`src/rtl/control_pipeline_pkg.sv`:
```
`default_nettype none
// ============================================================================
//  Module      : ctrl_pkg
//  Description : Shared widths, bit positions and bubble constants for the
//                decoded control bundles carried by control_pipeline.
//  Revision    : 1.0 - initial release
// ============================================================================
package ctrl_pkg;

  localparam int WB_CTRL_W   = 2;
  localparam int MEM_CTRL_W  = 2;
  localparam int CALC_CTRL_W = 4;

  // writeBackControl = {regWrite, memToReg}
  localparam int REGWRITE_BIT = 1;
  localparam int MEMTOREG_BIT = 0;
  // memAccessControl = {memRead, memWrite}
  localparam int MEMREAD_BIT  = 1;
  localparam int MEMWRITE_BIT = 0;
  // calculationControl = {regDst, aluOp1, aluOp0, aluSrc}
  localparam int REGDST_BIT   = 3;
  localparam int ALUOP1_BIT   = 2;
  localparam int ALUOP0_BIT   = 1;
  localparam int ALUSRC_BIT   = 0;

  localparam logic [WB_CTRL_W-1:0]   WB_BUBBLE   = '0;
  localparam logic [MEM_CTRL_W-1:0]  MEM_BUBBLE  = '0;
  localparam logic [CALC_CTRL_W-1:0] CALC_BUBBLE = '0;

  // Write enables must be a solid 1 to count; X/Z from an unknown opcode
  // collapses to 0 so it can never turn into a register write.
  function automatic logic [WB_CTRL_W-1:0] sanitiseWb(input logic [WB_CTRL_W-1:0] wb);
    logic [WB_CTRL_W-1:0] res;
    res = wb;
    res[REGWRITE_BIT] = (wb[REGWRITE_BIT] === 1'b1);
    return res;
  endfunction

  // Both memory strobes are side-effecting, so both are sanitised.
  function automatic logic [MEM_CTRL_W-1:0] sanitiseMem(input logic [MEM_CTRL_W-1:0] mem);
    logic [MEM_CTRL_W-1:0] res;
    res = mem;
    res[MEMREAD_BIT]  = (mem[MEMREAD_BIT] === 1'b1);
    res[MEMWRITE_BIT] = (mem[MEMWRITE_BIT] === 1'b1);
    return res;
  endfunction

endpackage
`default_nettype wire

```
`src/rtl/control_pipeline_if.sv`:
```
`default_nettype none
// ============================================================================
//  Module      : control_pipeline_if
//  Description : Decoder-side inputs and stage-register outputs of the
//                control pipeline. master = decoder/datapath, slave = pipeline.
//  Revision    : 1.0 - initial release
// ============================================================================
interface control_pipeline_if #(
  parameter int REG_ADDR_WIDTH     = 5,
  parameter int BUBBLE_COUNT_WIDTH = 16
);
  import ctrl_pkg::*;

  // ID stage
  logic                          idValid;
  logic [WB_CTRL_W-1:0]          writeBackControl;
  logic [MEM_CTRL_W-1:0]         memAccessControl;
  logic [CALC_CTRL_W-1:0]        calculationControl;
  logic                          branch;
  logic                          stallIn;
  logic [REG_ADDR_WIDTH-1:0]     idRs;
  logic [REG_ADDR_WIDTH-1:0]     idRt;
  // EX stage
  logic                          exValid;
  logic [WB_CTRL_W-1:0]          exWriteBackControl;
  logic [MEM_CTRL_W-1:0]         exMemAccessControl;
  logic [CALC_CTRL_W-1:0]        exCalculationControl;
  logic [REG_ADDR_WIDTH-1:0]     exRt;
  // MEM stage
  logic                          memValid;
  logic [WB_CTRL_W-1:0]          memWriteBackControl;
  logic [MEM_CTRL_W-1:0]         memMemAccessControl;
  // WB stage
  logic                          wbValid;
  logic [WB_CTRL_W-1:0]          wbWriteBackControl;
  // Control back to IF/ID
  logic                          stallOut;
  logic                          flushId;
  logic [BUBBLE_COUNT_WIDTH-1:0] bubbleCount;

  modport master (
    output idValid, writeBackControl, memAccessControl, calculationControl,
           branch, stallIn, idRs, idRt,
    input  exValid, exWriteBackControl, exMemAccessControl, exCalculationControl,
           exRt, memValid, memWriteBackControl, memMemAccessControl,
           wbValid, wbWriteBackControl, stallOut, flushId, bubbleCount
  );

  modport slave (
    input  idValid, writeBackControl, memAccessControl, calculationControl,
           branch, stallIn, idRs, idRt,
    output exValid, exWriteBackControl, exMemAccessControl, exCalculationControl,
           exRt, memValid, memWriteBackControl, memMemAccessControl,
           wbValid, wbWriteBackControl, stallOut, flushId, bubbleCount
  );

endinterface
`default_nettype wire

```
`src/rtl/control_pipeline_stage_reg.sv`:
```
`default_nettype none
// ============================================================================
//  Module      : ctrl_stage_reg
//  Description : One pipeline stage register: payload plus valid bit, with
//                async reset and a bubble-load select. An invalid input is
//                stored as an all-zero payload so no stale control leaks on.
//  Revision    : 1.0 - initial release
// ============================================================================
module ctrl_stage_reg #(
  parameter int WIDTH = 8
) (
  input  wire logic             clk,
  input  wire logic             reset,
  input  wire logic             loadBubble,
  input  wire logic             validIn,
  input  wire logic [WIDTH-1:0] dataIn,
  output logic                  validOut,
  output logic [WIDTH-1:0]      dataOut
);

  // Capture the upstream bundle, or zeros on bubble / empty slot.
  always_ff @(posedge clk or posedge reset) begin
    if (reset) begin
      validOut <= 1'b0;
      dataOut  <= '0;
    end else if (loadBubble || !validIn) begin
      validOut <= 1'b0;
      dataOut  <= '0;
    end else begin
      validOut <= 1'b1;
      dataOut  <= dataIn;
    end
  end

endmodule
`default_nettype wire

```
`src/rtl/control_pipeline.sv`:
```
`default_nettype none
// ============================================================================
//  Module      : control_pipeline
//  Description : Carries decoded control bundles ID -> EX -> MEM -> WB,
//                inserts bubbles on stall, requests IF/ID flush on a taken
//                branch and counts inserted bubbles (saturating).
//                Optional load-use hazard stall: define CTRL_PIPE_HAZARD_EN.
//  Revision    : 1.0 - initial release
// ============================================================================
module control_pipeline #(
  parameter int REG_ADDR_WIDTH     = 5,
  parameter int BUBBLE_COUNT_WIDTH = 16
) (
  input wire logic          clk,
  input wire logic          reset,
  control_pipeline_if.slave bus
);
  import ctrl_pkg::*;

  localparam int EX_W  = WB_CTRL_W + MEM_CTRL_W + CALC_CTRL_W + REG_ADDR_WIDTH;
  localparam int MEM_W = WB_CTRL_W + MEM_CTRL_W;
  localparam int WB_W  = WB_CTRL_W;

  logic                          wHazard;
  logic                          wStall;
  logic [EX_W-1:0]               wExIn;
  logic [EX_W-1:0]               wExOut;
  logic [MEM_W-1:0]              wMemOut;
  logic [WB_W-1:0]               wWbOut;
  logic [BUBBLE_COUNT_WIDTH-1:0] rBubbleCount;

`ifdef CTRL_PIPE_HAZARD_EN
  // Load in EX whose destination feeds the ID instruction: hold for one
  // cycle. The bubble clears exValid, so the stall self-terminates.
  assign wHazard = bus.exValid & bus.exMemAccessControl[MEMREAD_BIT] & bus.idValid &
                   ((bus.exRt == bus.idRs) | (bus.exRt == bus.idRt));
`else
  logic [REG_ADDR_WIDTH-1:0] unusedIdRs;
  assign unusedIdRs = bus.idRs;
  assign wHazard    = 1'b0;
`endif

  assign wStall       = bus.stallIn | wHazard;
  assign bus.stallOut = wStall;
  // A stall holds IF/ID, so a branch waits and re-evaluates afterwards.
  assign bus.flushId  = bus.branch & bus.idValid & ~wStall;

  assign wExIn = {sanitiseWb(bus.writeBackControl), sanitiseMem(bus.memAccessControl),
                  bus.calculationControl, bus.idRt};

  ctrl_stage_reg #(.WIDTH(EX_W)) uExStage (
    .clk        (clk),
    .reset      (reset),
    .loadBubble (wStall),
    .validIn    (bus.idValid),
    .dataIn     (wExIn),
    .validOut   (bus.exValid),
    .dataOut    (wExOut)
  );

  assign {bus.exWriteBackControl, bus.exMemAccessControl,
          bus.exCalculationControl, bus.exRt} = wExOut;

  // Downstream stages always advance, a stall only affects EX.
  ctrl_stage_reg #(.WIDTH(MEM_W)) uMemStage (
    .clk        (clk),
    .reset      (reset),
    .loadBubble (1'b0),
    .validIn    (bus.exValid),
    .dataIn     ({bus.exWriteBackControl, bus.exMemAccessControl}),
    .validOut   (bus.memValid),
    .dataOut    (wMemOut)
  );

  assign {bus.memWriteBackControl, bus.memMemAccessControl} = wMemOut;

  ctrl_stage_reg #(.WIDTH(WB_W)) uWbStage (
    .clk        (clk),
    .reset      (reset),
    .loadBubble (1'b0),
    .validIn    (bus.memValid),
    .dataIn     (bus.memWriteBackControl),
    .validOut   (bus.wbValid),
    .dataOut    (wWbOut)
  );

  assign bus.wbWriteBackControl = wWbOut;

  // Count bubbles that displaced a real instruction; stick at all-ones.
  always_ff @(posedge clk or posedge reset) begin
    if (reset) begin
      rBubbleCount <= '0;
    end else if (wStall && bus.idValid && (rBubbleCount != '1)) begin
      rBubbleCount <= rBubbleCount + BUBBLE_COUNT_WIDTH'(1);
    end
  end

  assign bus.bubbleCount = rBubbleCount;

endmodule
`default_nettype wire

```
`src/flat_wrapper.sv`:
```
// flat-port wrapper written by rule: the top's interface ports become plain ports
module control_pipeline_flat import ctrl_pkg::*;
#(
  parameter int REG_ADDR_WIDTH     = 5,
  parameter int BUBBLE_COUNT_WIDTH = 16
)
  (clk, reset, bus_idValid, bus_writeBackControl, bus_memAccessControl, bus_calculationControl, bus_branch, bus_stallIn, bus_idRs, bus_idRt, bus_exValid, bus_exWriteBackControl, bus_exMemAccessControl, bus_exCalculationControl, bus_exRt, bus_memValid, bus_memWriteBackControl, bus_memMemAccessControl, bus_wbValid, bus_wbWriteBackControl, bus_stallOut, bus_flushId, bus_bubbleCount);
  control_pipeline_if #(.REG_ADDR_WIDTH(REG_ADDR_WIDTH), .BUBBLE_COUNT_WIDTH(BUBBLE_COUNT_WIDTH)) bus_i ();
  input wire logic clk;
  input wire logic reset;
  input wire logic [$bits(bus_i.idValid)-1:0] bus_idValid;
  input wire logic [$bits(bus_i.writeBackControl)-1:0] bus_writeBackControl;
  input wire logic [$bits(bus_i.memAccessControl)-1:0] bus_memAccessControl;
  input wire logic [$bits(bus_i.calculationControl)-1:0] bus_calculationControl;
  input wire logic [$bits(bus_i.branch)-1:0] bus_branch;
  input wire logic [$bits(bus_i.stallIn)-1:0] bus_stallIn;
  input wire logic [$bits(bus_i.idRs)-1:0] bus_idRs;
  input wire logic [$bits(bus_i.idRt)-1:0] bus_idRt;
  output wire logic [$bits(bus_i.exValid)-1:0] bus_exValid;
  output wire logic [$bits(bus_i.exWriteBackControl)-1:0] bus_exWriteBackControl;
  output wire logic [$bits(bus_i.exMemAccessControl)-1:0] bus_exMemAccessControl;
  output wire logic [$bits(bus_i.exCalculationControl)-1:0] bus_exCalculationControl;
  output wire logic [$bits(bus_i.exRt)-1:0] bus_exRt;
  output wire logic [$bits(bus_i.memValid)-1:0] bus_memValid;
  output wire logic [$bits(bus_i.memWriteBackControl)-1:0] bus_memWriteBackControl;
  output wire logic [$bits(bus_i.memMemAccessControl)-1:0] bus_memMemAccessControl;
  output wire logic [$bits(bus_i.wbValid)-1:0] bus_wbValid;
  output wire logic [$bits(bus_i.wbWriteBackControl)-1:0] bus_wbWriteBackControl;
  output wire logic [$bits(bus_i.stallOut)-1:0] bus_stallOut;
  output wire logic [$bits(bus_i.flushId)-1:0] bus_flushId;
  output wire logic [$bits(bus_i.bubbleCount)-1:0] bus_bubbleCount;
  assign bus_i.idValid = bus_idValid;
  assign bus_i.writeBackControl = bus_writeBackControl;
  assign bus_i.memAccessControl = bus_memAccessControl;
  assign bus_i.calculationControl = bus_calculationControl;
  assign bus_i.branch = bus_branch;
  assign bus_i.stallIn = bus_stallIn;
  assign bus_i.idRs = bus_idRs;
  assign bus_i.idRt = bus_idRt;
  assign bus_exValid = bus_i.exValid;
  assign bus_exWriteBackControl = bus_i.exWriteBackControl;
  assign bus_exMemAccessControl = bus_i.exMemAccessControl;
  assign bus_exCalculationControl = bus_i.exCalculationControl;
  assign bus_exRt = bus_i.exRt;
  assign bus_memValid = bus_i.memValid;
  assign bus_memWriteBackControl = bus_i.memWriteBackControl;
  assign bus_memMemAccessControl = bus_i.memMemAccessControl;
  assign bus_wbValid = bus_i.wbValid;
  assign bus_wbWriteBackControl = bus_i.wbWriteBackControl;
  assign bus_stallOut = bus_i.stallOut;
  assign bus_flushId = bus_i.flushId;
  assign bus_bubbleCount = bus_i.bubbleCount;
  control_pipeline #(.REG_ADDR_WIDTH(REG_ADDR_WIDTH), .BUBBLE_COUNT_WIDTH(BUBBLE_COUNT_WIDTH)) u_core (.clk(clk), .reset(reset), .bus(bus_i));
endmodule
```
`config.mk`:
```
export PLATFORM = asap7
export DESIGN_NAME = control_pipeline_flat
export DESIGN_NICKNAME = d
export VERILOG_FILES = /design/src/rtl/control_pipeline_pkg.sv /design/src/rtl/control_pipeline_if.sv /design/src/rtl/control_pipeline_stage_reg.sv /design/src/rtl/control_pipeline.sv /design/src/flat_wrapper.sv
export SDC_FILE = /design/constraint.sdc
export NUM_CORES = 1
export LEC_CHECK = 0
export ABC_AREA = 1
export BUFFER_PORTS_ARGS = -buffer_cell BUFx2_ASAP7_75t_R
export CAP_MARGIN = 40
export CORE_MARGIN = 1
export CORE_UTILIZATION = 45
export CORNER = WC
export DETAILED_ROUTE_END_ITERATION = 7
export PLACE_DENSITY_LB_ADDON = 0.3
export RECOVER_POWER = 50
export SYNTH_ARGS = -nofsm -noshare
export SYNTH_HDL_FRONTEND = slang
export SYNTH_SLANG_ARGS = --single-unit
```
`constraint.sdc`:
```
# times in ps, capacitances in fF
create_clock -name clk -period 650 [get_ports clk]
set_input_delay 65 -clock clk [delete_from_list [all_inputs] [get_ports clk]]
set_output_delay 65 -clock clk [all_outputs]
set_load 2 [all_outputs]
```
`asap7_excerpts/config.mk`:
```
# Excerpt of asap7/config.mk
# A value set with ?= is a default, which the design's own settings replace.
export DONT_USE_CELLS          = *x1p*_ASAP7* *xp*_ASAP7*
export DONT_USE_CELLS          += SDF* ICG*
export IO_PLACER_H             ?= M4
export IO_PLACER_V             ?= M5
export PLACE_DENSITY ?= 0.60
export MIN_ROUTING_LAYER       ?= M2
export MIN_CLK_ROUTING_LAYER   ?= M4
export MAX_ROUTING_LAYER       ?= M7
```
`asap7_excerpts/tech.lef`:
```
# Excerpt of asap7/lef/asap7_tech_1x_201209.lef
LAYER M2
  TYPE ROUTING ;
  DIRECTION HORIZONTAL ;
  WIDTH 0.018 ;
  PITCH 0.045 0.036 ;
END M2
LAYER M3
  TYPE ROUTING ;
  DIRECTION VERTICAL ;
  PITCH 0.036 ;
  WIDTH 0.018 ;
END M3
LAYER M4
  TYPE ROUTING ;
  DIRECTION HORIZONTAL ;
  PITCH 0.048 ;
  WIDTH 0.024 ;
END M4
LAYER M5
  TYPE ROUTING ;
  DIRECTION VERTICAL ;
  PITCH 0.048 ;
  WIDTH 0.024 ;
END M5
LAYER M6
  TYPE ROUTING ;
  DIRECTION HORIZONTAL ;
  PITCH 0.064 ;
  WIDTH 0.032 ;
END M6
LAYER M7
  TYPE ROUTING ;
  DIRECTION VERTICAL ;
  PITCH 0.064 ;
  WIDTH 0.032 ;
  TYPE ROUTING ;
  DIRECTION VERTICAL ;
END M7
# Excerpt of asap7/lef/asap7sc7p5t_28_R_1x_220121a.lef
SITE asap7sc7p5t
  CLASS CORE ;
  SIZE 0.054 BY 0.270 ;
END asap7sc7p5t
```
`asap7_excerpts/setRC.tcl`:
```
# Excerpt of asap7/setRC.tcl
# Resistance in kohm and capacitance in fF, per um of wire. Final timing uses extracted values instead.
set_layer_rc -layer M2 -resistance 4.62311E-02 -capacitance 1.84542E-01
set_layer_rc -layer M3 -resistance 3.63251E-02 -capacitance 1.53955E-01
set_layer_rc -layer M4 -resistance 2.03083E-02 -capacitance 1.89434E-01
set_layer_rc -layer M5 -resistance 1.93005E-02 -capacitance 1.71593E-01
set_layer_rc -layer M6 -resistance 1.18619E-02 -capacitance 1.76146E-01
set_layer_rc -layer M7 -resistance 1.25311E-02 -capacitance 1.47030E-01
set_wire_rc -signal -resistance 3.23151E-02 -capacitance 1.73323E-01
set_wire_rc -clock -resistance 5.13971E-02 -capacitance 1.44549E-01
```
`asap7_excerpts/cells.lib`:
```
/* An excerpt, not the whole library; the values are those that the flow read. It holds, for a
   selection of cell families, the type with the most instances after synthesis. Some cells of the
   worst setup path after layout are included. Delay tables are given for some arcs of that path,
   cut to the rows and columns near its slews and loads. Further tables are examples, with their
   first few index points only. All files have the units and conditions of the first. Everything
   else is left out. */
/* asap7/lib/NLDM/asap7sc7p5t_AO_RVT_SS_nldm_211120.lib.gz */
library (asap7sc7p5t_AO_RVT_SS_nldm_211120) {
  delay_model : table_lookup;
  capacitive_load_unit (1,ff);
  leakage_power_unit : "1pW";
  time_unit : "1ps";
  voltage_unit : "1V";
  nom_temperature : 100;
  nom_voltage : 0.63;
  operating_conditions (PVT_0P63V_100C) {
    process : 1;
    temperature : 100;
    voltage : 0.63;
  }
  lu_table_template (delay_template_7x7_x1) {
    variable_1 : input_net_transition;
    variable_2 : total_output_net_capacitance;
  }
  cell (AOI21x1_ASAP7_75t_R) {
    area : 0.11664;
    pin (Y) {
      direction : output;
      function : "(!A1 * !B) + (!A2 * !B)";
      timing () {
        related_pin : "A1";
        timing_sense : negative_unate;
        timing_type : combinational;
        cell_rise (delay_template_7x7_x1) {
          index_1 ("20, 40, 80");
          index_2 ("5.76, 11.52, 23.04");
          values ( \
            "50.7573, 87.3244, 160.186", \
            "55.6323, 92.2663, 165.26", \
            "65.6688, 102.351, 175.213" \
          );
        }
      }
    }
    pin (A1) {
      direction : input;
      capacitance : 1.02945;
      rise_capacitance : 1.02081;
      fall_capacitance : 1.02945;
    }
    pin (A2) {
      direction : input;
      capacitance : 0.885352;
      rise_capacitance : 0.885352;
      fall_capacitance : 0.883103;
    }
    pin (B) {
      direction : input;
      capacitance : 1.06635;
      rise_capacitance : 1.06635;
      fall_capacitance : 1.06424;
    }
  }
}
/* asap7/lib/NLDM/asap7sc7p5t_INVBUF_RVT_SS_nldm_220122.lib.gz */
library (asap7sc7p5t_INVBUF_RVT_SS_nldm_211120) {
  lu_table_template (delay_template_7x7_x1) {
    variable_1 : input_net_transition;
    variable_2 : total_output_net_capacitance;
  }
  cell (BUFx6f_ASAP7_75t_R) {
    area : 0.1458;
    pin (Y) {
      direction : output;
      function : "A";
      timing () {
        related_pin : "A";
        timing_sense : positive_unate;
        timing_type : combinational;
        cell_rise (delay_template_7x7_x1) {
          index_1 ("80, 160");
          index_2 ("5.76, 11.52, 23.04");
          values ( \
            "45.89, 52.7456, 65.4894", \
            "59.2984, 66.3618, 79.146" \
          );
        }
      }
    }
    pin (A) {
      direction : input;
      capacitance : 1.11924;
      rise_capacitance : 1.11924;
      fall_capacitance : 1.11802;
    }
  }
  cell (INVx1_ASAP7_75t_R) {
    area : 0.04374;
    leakage_power () {
      value : 707.158;
    }
    pin (Y) {
      direction : output;
      function : "!A";
    }
    pin (A) {
      direction : input;
      capacitance : 0.578766;
      rise_capacitance : 0.578766;
      fall_capacitance : 0.578112;
    }
  }
}
/* asap7/lib/NLDM/asap7sc7p5t_SEQ_RVT_SS_nldm_220123.lib */
library (asap7sc7p5t_SEQ_RVT_SS_nldm_220123) {
  lu_table_template (delay_template_7x7) {
    variable_1 : input_net_transition;
    variable_2 : total_output_net_capacitance;
  }
  power_lut_template (passive_power_template_7x1) {
    variable_1 : input_transition_time;
  }
  cell (DFFASRHQNx1_ASAP7_75t_R) {
    area : 0.37908;
    leakage_power () {
      value : 4004.39;
    }
    pin (QN) {
      direction : output;
      function : "IQN";
      timing () {
        related_pin : "CLK";
        timing_sense : non_unate;
        timing_type : rising_edge;
        cell_rise (delay_template_7x7) {
          index_1 ("40, 80");
          index_2 ("1.44, 2.88, 5.76");
          values ( \
            "96.0466, 109.524, 131.846", \
            "106.946, 120.426, 142.748" \
          );
        }
      }
    }
    pin (CLK) {
      direction : input;
      capacitance : 0.433982;
      rise_capacitance : 0.433982;
      fall_capacitance : 0.433396;
      internal_power () {
        when : "(!D * !RESETN * !SETN * !QN)";
        rise_power (passive_power_template_7x1) {
          index_1 ("5, 10");
          values ( \
            "0.212268, 0.210696" \
          );
        }
      }
    }
    pin (D) {
      direction : input;
      capacitance : 0.527811;
      rise_capacitance : 0.527811;
      fall_capacitance : 0.521693;
    }
    pin (RESETN) {
      direction : input;
      capacitance : 0.704025;
      rise_capacitance : 0.704025;
      fall_capacitance : 0.701066;
    }
    pin (SETN) {
      direction : input;
      capacitance : 1.02641;
      rise_capacitance : 1.02641;
      fall_capacitance : 1.0259;
    }
    ff (IQN,IQNN) {
      clear : "!SETN";
      clocked_on : "CLK";
      next_state : "!D";
      preset : "!RESETN";
    }
  }
}
/* asap7/lib/NLDM/asap7sc7p5t_SIMPLE_RVT_SS_nldm_211120.lib.gz */
library (asap7sc7p5t_SIMPLE_RVT_SS_nldm_211120) {
  lu_table_template (delay_template_7x7_x1) {
    variable_1 : input_net_transition;
    variable_2 : total_output_net_capacitance;
  }
  cell (NAND2x1_ASAP7_75t_R) {
    area : 0.08748;
    leakage_power () {
      value : 1019.9;
    }
    pin (Y) {
      direction : output;
      function : "(!A) + (!B)";
      timing () {
        related_pin : "B";
        timing_sense : negative_unate;
        timing_type : combinational;
        cell_fall (delay_template_7x7_x1) {
          index_1 ("20, 40, 80");
          index_2 ("0.72, 1.44, 2.88");
          values ( \
            "13.6523, 17.3212, 23.6727", \
            "17.6222, 22.6604, 30.5918", \
            "22.5577, 29.4689, 40.4363" \
          );
        }
      }
    }
    pin (A) {
      direction : input;
      capacitance : 0.924899;
      rise_capacitance : 0.924899;
      fall_capacitance : 0.89242;
    }
    pin (B) {
      direction : input;
      capacitance : 0.924444;
      rise_capacitance : 0.924352;
      fall_capacitance : 0.924444;
    }
  }
  cell (NOR2x1_ASAP7_75t_R) {
    area : 0.08748;
    leakage_power () {
      value : 1352.53;
    }
    pin (Y) {
      direction : output;
      function : "(!A * !B)";
    }
    pin (A) {
      direction : input;
      capacitance : 0.940205;
      rise_capacitance : 0.913092;
      fall_capacitance : 0.940205;
    }
    pin (B) {
      direction : input;
      capacitance : 0.955654;
      rise_capacitance : 0.955654;
      fall_capacitance : 0.953931;
    }
  }
  cell (NOR2x2_ASAP7_75t_R) {
    area : 0.1458;
    pin (Y) {
      direction : output;
      function : "(!A * !B)";
      timing () {
        related_pin : "A";
        timing_sense : negative_unate;
        timing_type : combinational;
        cell_fall (delay_template_7x7_x1) {
          index_1 ("40, 80, 160, 320");
          index_2 ("2.88, 5.76");
          values ( \
            "28.217, 35.8655", \
            "38.6908, 49.063", \
            "53.5705, 68.2918", \
            "75.2719, 95.1089" \
          );
        }
      }
    }
    pin (A) {
      direction : input;
      capacitance : 1.81013;
      rise_capacitance : 1.75854;
      fall_capacitance : 1.81013;
    }
    pin (B) {
      direction : input;
      capacitance : 1.92722;
      rise_capacitance : 1.92722;
      fall_capacitance : 1.9247;
    }
  }
}
```
=== Word-level counts from Yosys, hierarchy flattened ===
Index checks and enable logic that the tools add are counted.

* Register bits after elaboration: 38
* Output and inout bits: 40
* Logic and storage cells: 25

* $add $sub $neg: 1
* Equality and inequality tests: 4
* Muxes and demuxes: 6
* Bitwise operators: 3
* Reduce and logical (&&, ||, !) cells: 4

{| class="wikitable"
|+ Operators by type and width
! cell !! number
|-
| $add 16x1->16 const B || 1
|-
| $ne 16x16->1 const B || 1
|-
| $mux 13 || 1
|-
| $mux 4 || 1
|-
| $eqx 1x1->1 const B || 3
|-
| $mux 1 || 3
|-
| $and 1x1->1 || 2
|-
| $logic_and 1x1->1 || 2
|-
| $mux 2 || 1
|-
| $logic_not 1->1 || 1
|-
| $logic_or 1x1->1 || 1
|-
| $not 1->1 || 1
|}

=== Longest topological paths before layout ===
* Depth after elaboration: 3
* Mapped depth: 7
* Depth with buffers taken out: 7

=== Cells and area by module ===
From an unflattened synthesis, not the netlist that was laid out.

* Cells, all modules: 222
* Area, all modules: 33.082 µm²

{| class="wikitable"
|+ By module, submodules not included
! module !! instances !! cells an instance !! area each (µm²)
|-
| control_pipeline || 1 || 124 || 16.257
|-
| ctrl_stage_reg (u_core.uExStage) || 1 || 61 || 10.848
|-
| ctrl_stage_reg (u_core.uMemStage) || 1 || 23 || 4.053
|-
| ctrl_stage_reg (u_core.uWbStage) || 1 || 14 || 1.925
|}

=== Worst setup path after synthesis ===
Ideal clock, no wire load.

* Path kind: reg2reg
* From: register u_core.rBubbleCount[4], in the netlist u_core.bus.bubbleCount[4]
* To: register u_core.rBubbleCount[4], in the netlist u_core.bus.bubbleCount[4]
* Setup time: 40.7 ps
* Arrival time: 356.8 ps
* Required time: 609.3 ps
* Path slack: 252.5 ps
* Cell stages (with the launch flop): 8
* Path buffers: 1
* Cells stage by stage: DFFASRHQNx1 -> NOR2x2 -> NAND2x1 -> NOR2x2 -> AOI21x1 -> BUFx3 -> NAND2x1 -> OAI21x1

* Cells in the longest elaborated chain, start to end: 2
* Elaborated cells on any way between the ends: 3

{| class="wikitable"
|+ RTL lines
! element !! line !! text
|-
| from (decl) || control_pipeline.sv:30 || <nowiki>logic [BUBBLE_COUNT_WIDTH-1:0] rBubbleCount;</nowiki>
|-
| from (signal assigned) || control_pipeline.sv:94 || <nowiki>rBubbleCount <= rBubbleCount + BUBBLE_COUNT_WIDTH'(1);</nowiki>
|-
| parallel branches: the longest is 2 deep, another holds $add 16x1->16 || n/a ||
|}

Several ways; the timed one is not identified.
A chain may end at the register's enable or synchronous reset.

=== Final worst setup path ===
* From: register u_core.rBubbleCount[4], in the netlist u_core.bus.bubbleCount[4]
* To: register u_core.rBubbleCount[5], in the netlist u_core.bus.bubbleCount[5]

Same word-level chain as after synthesis.

=== Cells and area after synthesis, for the excerpt's cell types ===
{| class="wikitable"
|+ Cells by type
! cell !! number !! area of all instances (µm²)
|-
| INVx1 || 47 || 2.056
|-
| DFFASRHQNx1 || 38 || 14.405
|-
| NOR2x1 || 28 || 2.449
|-
| NAND2x1 || 23 || 2.012
|-
| AOI21x1 || 11 || 1.283
|-
| NOR2x2 || 4 || 0.583
|-
| BUFx6f || 1 || 0.146
|-
| other types (11) || 55 || 5.890
|-
| total || 207 || 28.825
|}

=== Worst setup path after layout, arc by arc ===
With extracted wires. A load is pins plus wire; the timer also models wire resistance, so a delay can differ from the table's value at that load.

* Path kind: reg2reg
* Launch clock arrival: 77.7 ps

{| class="wikitable"
|+ Arcs
! cell !! pins !! edge in and out !! input wire delay (ps) !! input slew (ps) !! load (fF) !! arc delay (ps) !! output arrival (ps)
|-
| DFFASRHQNx1 || CLK to QN || rise to rise || 0.0 || 54.0 || 5.58 || 134.0 || 211.7
|-
| NOR2x2 || A to Y || rise to fall || 0.5 || 100.8 || 3.05 || 43.2 || 255.4
|-
| NAND2x1 || A to Y || fall to rise || 0.2 || 42.6 || 1.97 || 36.8 || 292.4
|-
| NOR2x2 || B to Y || rise to fall || 0.1 || 43.3 || 5.72 || 34.6 || 327.1
|-
| AOI21x1 || A1 to Y || fall to rise || 0.9 || 42.4 || 7.04 || 64.1 || 392.1
|-
| BUFx6f || A to Y || rise to rise || 0.3 || 113.4 || 8.91 || 54.5 || 446.9
|-
| BUFx3 || A to Y || rise to rise || 0.4 || 31.6 || 10.70 || 51.6 || 498.9
|-
| NAND2x1 || B to Y || rise to fall || 0.7 || 59.3 || 0.94 || 21.8 || 521.4
|-
| AOI21x1 || A2 to Y || fall to rise || 0.1 || 24.2 || 0.71 || 19.6 || 541.1
|}

* Arrival time: 541.2 ps
* Required time: 704.6 ps
* Path slack: 163.4 ps

==> run metrics <==
status=finished with violations; violated checks=max-slew violations; leak pwr=between 300 and 400 nW; drt pass-1 iters=2; CP arrival=541 ps; Post-Syn Area per Cell=between 0.1 and 0.15 µm²; Hold Crit Class=input port to flip-flop; total of max-cap violations=0; Seq/Total Area, Yosys=0.500; total CTS buffers=5; R2R depth=8; Top Family by Delay on Critical Path=simple AND/OR/NAND/NOR gates; placed cell areas=approximately 36 µm²; crit-path cells=NOR2x2, NAND2x1, NOR2x2, AOI21x1, BUFx6f, BUFx3, NAND2x1, AOI21x1; Tcrit/Tclk final=0.749; global-route wire length before repair=approximately 850 µm; fin nets=about 340; clock sinks=38; DR vias/cell=roughly 5.2; RSZ-0062 raised after global routing=no; number of global-route vias before repair=around 2000; 1st-iter DRT viols=between 40 and 50; Buf/Inv on CP=2; Async SR Flop Fraction=1.00; kind of critical path=flip-flop to flip-flop; FMAX=2.06 GHz; clk buf depth=2; GPL Wtd Cong=0.518; crit path max fanout=11; worst r2r dst=u_core.bus.bubbleCount[5]$_DFFE_PP0P_; total global-route track usage=0.0668; Detailed Place HPWL=389 µm; P&R area growth vs syn=30.8%; die area=100 µm²; synth top area cells=DFFASRHQNx1 (50%), NOR2x1 (8.5%), INVx1 (7.1%), NAND2x1 (7.0%), AOI21x1 (4.5%); number of nets still failing antenna checks after routing=0; Core ar.=about 62 µm²; Post-Syn Area=about 29 µm²; cell taking the most area after synthesis=DFFASRHQNx1; Post-synth top cells=INVx1 (47), DFFASRHQNx1 (38), NOR2x1 (28), NAND2x1 (23); Final Max Slew Viols=39; Setup crit end kind=flip-flop; port bufs=57; Startpoint Class=flip-flop; most numerous cell in the Yosys netlist=INVx1; CTS tree=built; fraction of synthesized cell area taken by the top area cell type=0.500; WP depth=8; post-synth cell types=18; r2r setup slk=approximately 160 ps; total area of sequential cells=around 14 µm²; post-CTS setup buffers=0; slowest CP cell=DFFASRHQNx1; Hold EP=u_core.uExStage.dataOut[5]$_DFF_PP0_; total number of vias=1955; minimum clock period=approximately 490 ps; main flop type after synthesis=DFFASRHQNx1; width of the chip=between 10 and 15 µm; gr ovfl total=0; slowest stage delay, CP=134 ps; root buffer cell=BUFx2; Hold Violations, Final=0; Min-Delay Path Depth=3; Boundary Pins=63; Final Util=0.607; final instance area=37.7 µm²; Worst Path Required=705 ps; # H-tree levels=2; latest clock arrival within the worst-skew pair=79 ps; Max VDD drop=0.00145 V; drt drc=0; Multi-input gate area=between 10 and 15 µm²; Slew @ Worst Pin=just under 500 ps; clock slew at reported path FFs=around 55 ps; r2r startpoint=u_core.bus.bubbleCount[4]$_DFFE_PP0P_; Slew HR=-0.529; share of layout cells above drive strength 1=0.332; number of diodes=0; largest net degree at the start of global routing=39; Yosys Warn Count=1; hold wc startpoint=bus_calculationControl[0]; setup TNS=0 ps; crit path from=u_core.bus.bubbleCount[4]$_DFFE_PP0P_; setup violators final=0; Synth Register Bits=38; drt wl/cell=around 1.3 µm; power per cell area=just under 5000 nW/µm²; filler instances=between 300 and 400; die height=~10 µm; final wirelength=between 500 and 600 µm; Mapped Cells=approximately 210; total power=about 0.18 mW; Site Rows=29; worst clock skew=around 7.7 ps; initial core utilization=0.464
worst max-delay path by stage:
| stage | slack [ps] | endpoint |
|---|---|---|
| finish | 163 | u_core.bus.bubbleCount[5]$_DFFE_PP0P_ |
| global route | 141 | u_core.bus.bubbleCount[4]$_DFFE_PP0P_ |
| global placement | 139 | u_core.bus.bubbleCount[5]$_DFFE_PP0P_ |
| detailed placement | 165 | u_core.bus.bubbleCount[5]$_DFFE_PP0P_ |
| CTS | 161 | u_core.bus.bubbleCount[5]$_DFFE_PP0P_ |
| floorplan | 252 | u_core.bus.bubbleCount[4]$_DFFE_PP0P_ |
state kept, by name, summed over array words and instances (netlist names):
name,cells
u_core.bus.bubbleCount,16
u_core.uExStage.dataOut,13
u_core.uMemStage.dataOut,4
u_core.uWbStage.dataOut,2
u_core.uExStage.validOut,1
u_core.uMemStage.validOut,1
u_core.uWbStage.validOut,1
cells by family after synthesis:
group | after synthesis | share of synthesized area
other cells | 1 | 0.00152
compound gates | 20 | 0.0799
simple gates | 89 | 0.293
flops | 38 | 0.500
xor+xnor | 7 | 0.0389
buf+inv | 52 | 0.0870
layout by cell type, fill, tap and decap left out:
| master | netlist | layout |
|---|---|---|
| NOR2x1 | 28 | 28 |
| INVx1 | 47 | 47 |
| TIEHIx1 | 1 | 38 |
| DFFASRHQNx1 | 38 | 38 |
| INVx3 | 0 | 2 |
| OAI21x1 | 8 | 8 |
| NOR3x1 | 1 | 1 |
| AND3x1 | 14 | 14 |
| BUFx8 | 0 | 1 |
| BUFx3 | 1 | 1 |
| AO21x1 | 1 | 1 |
| BUFx2 | 3 | 75 |
| NAND2x1 | 23 | 23 |
| BUFx6f | 1 | 1 |
| NAND3x1 | 4 | 4 |
| NOR2x2 | 4 | 4 |
| XOR2x2 | 7 | 7 |
| AND2x2 | 14 | 14 |
| NAND2x2 | 1 | 1 |
| AOI21x1 | 11 | 11 |
cell type report:
class	count	area share
tap	58	0.0449
inverter	47	0.0545
multi-input combinational	116	0.315
sequential	38	0.382
clock buffer	6	0.0143
timing repair buffer	72	0.142
tie	38	0.0441
clock inverter	2	0.00387
through the flow:
step                worst slack (ps)  hold WS [ps]  cells
floorplan                        252          66.7    244
finish                           163          25.0    377
global placement                 139          79.9    355
global route                     141          18.8    377
CTS                              161          22.1    377
detailed placement               165          80.9    356
layer usage:
metal	vias up	routed length [µm]	track usage
M6	0	0	0
M3	86	248	0.139
M7	-	0	0
M1	790	-	-
M2	1039	176	0.127
M5	0	38	0.0330
M4	40	40	0.0271
where the power goes:
part / leakage [nW] / switching, mW / internal, mW / total (mW)
combinational: 261 / 0.0479 / 0.0369 / 0.0850
clock: 10.1 / 0.0180 / 0.0113 / 0.0293
sequential: 86.9 / 0.0134 / 0.0548 / 0.0683
total: 358 / 0.0793 / 0.103 / 0.183
repair_timing:
action                                  in CTS  in global routing
hold buffers                                13                  0
endpoints found under the setup margin       0                  0
gates resized for setup                      0                  0
hold endpoints to repair                    13                  0
worst min-delay path, delay by kind of cell:
kind / cells / cell delay, ps
simple gates: 1 / 23
buf+inv: 2 / 49
(Power assumes the default switching activity.)
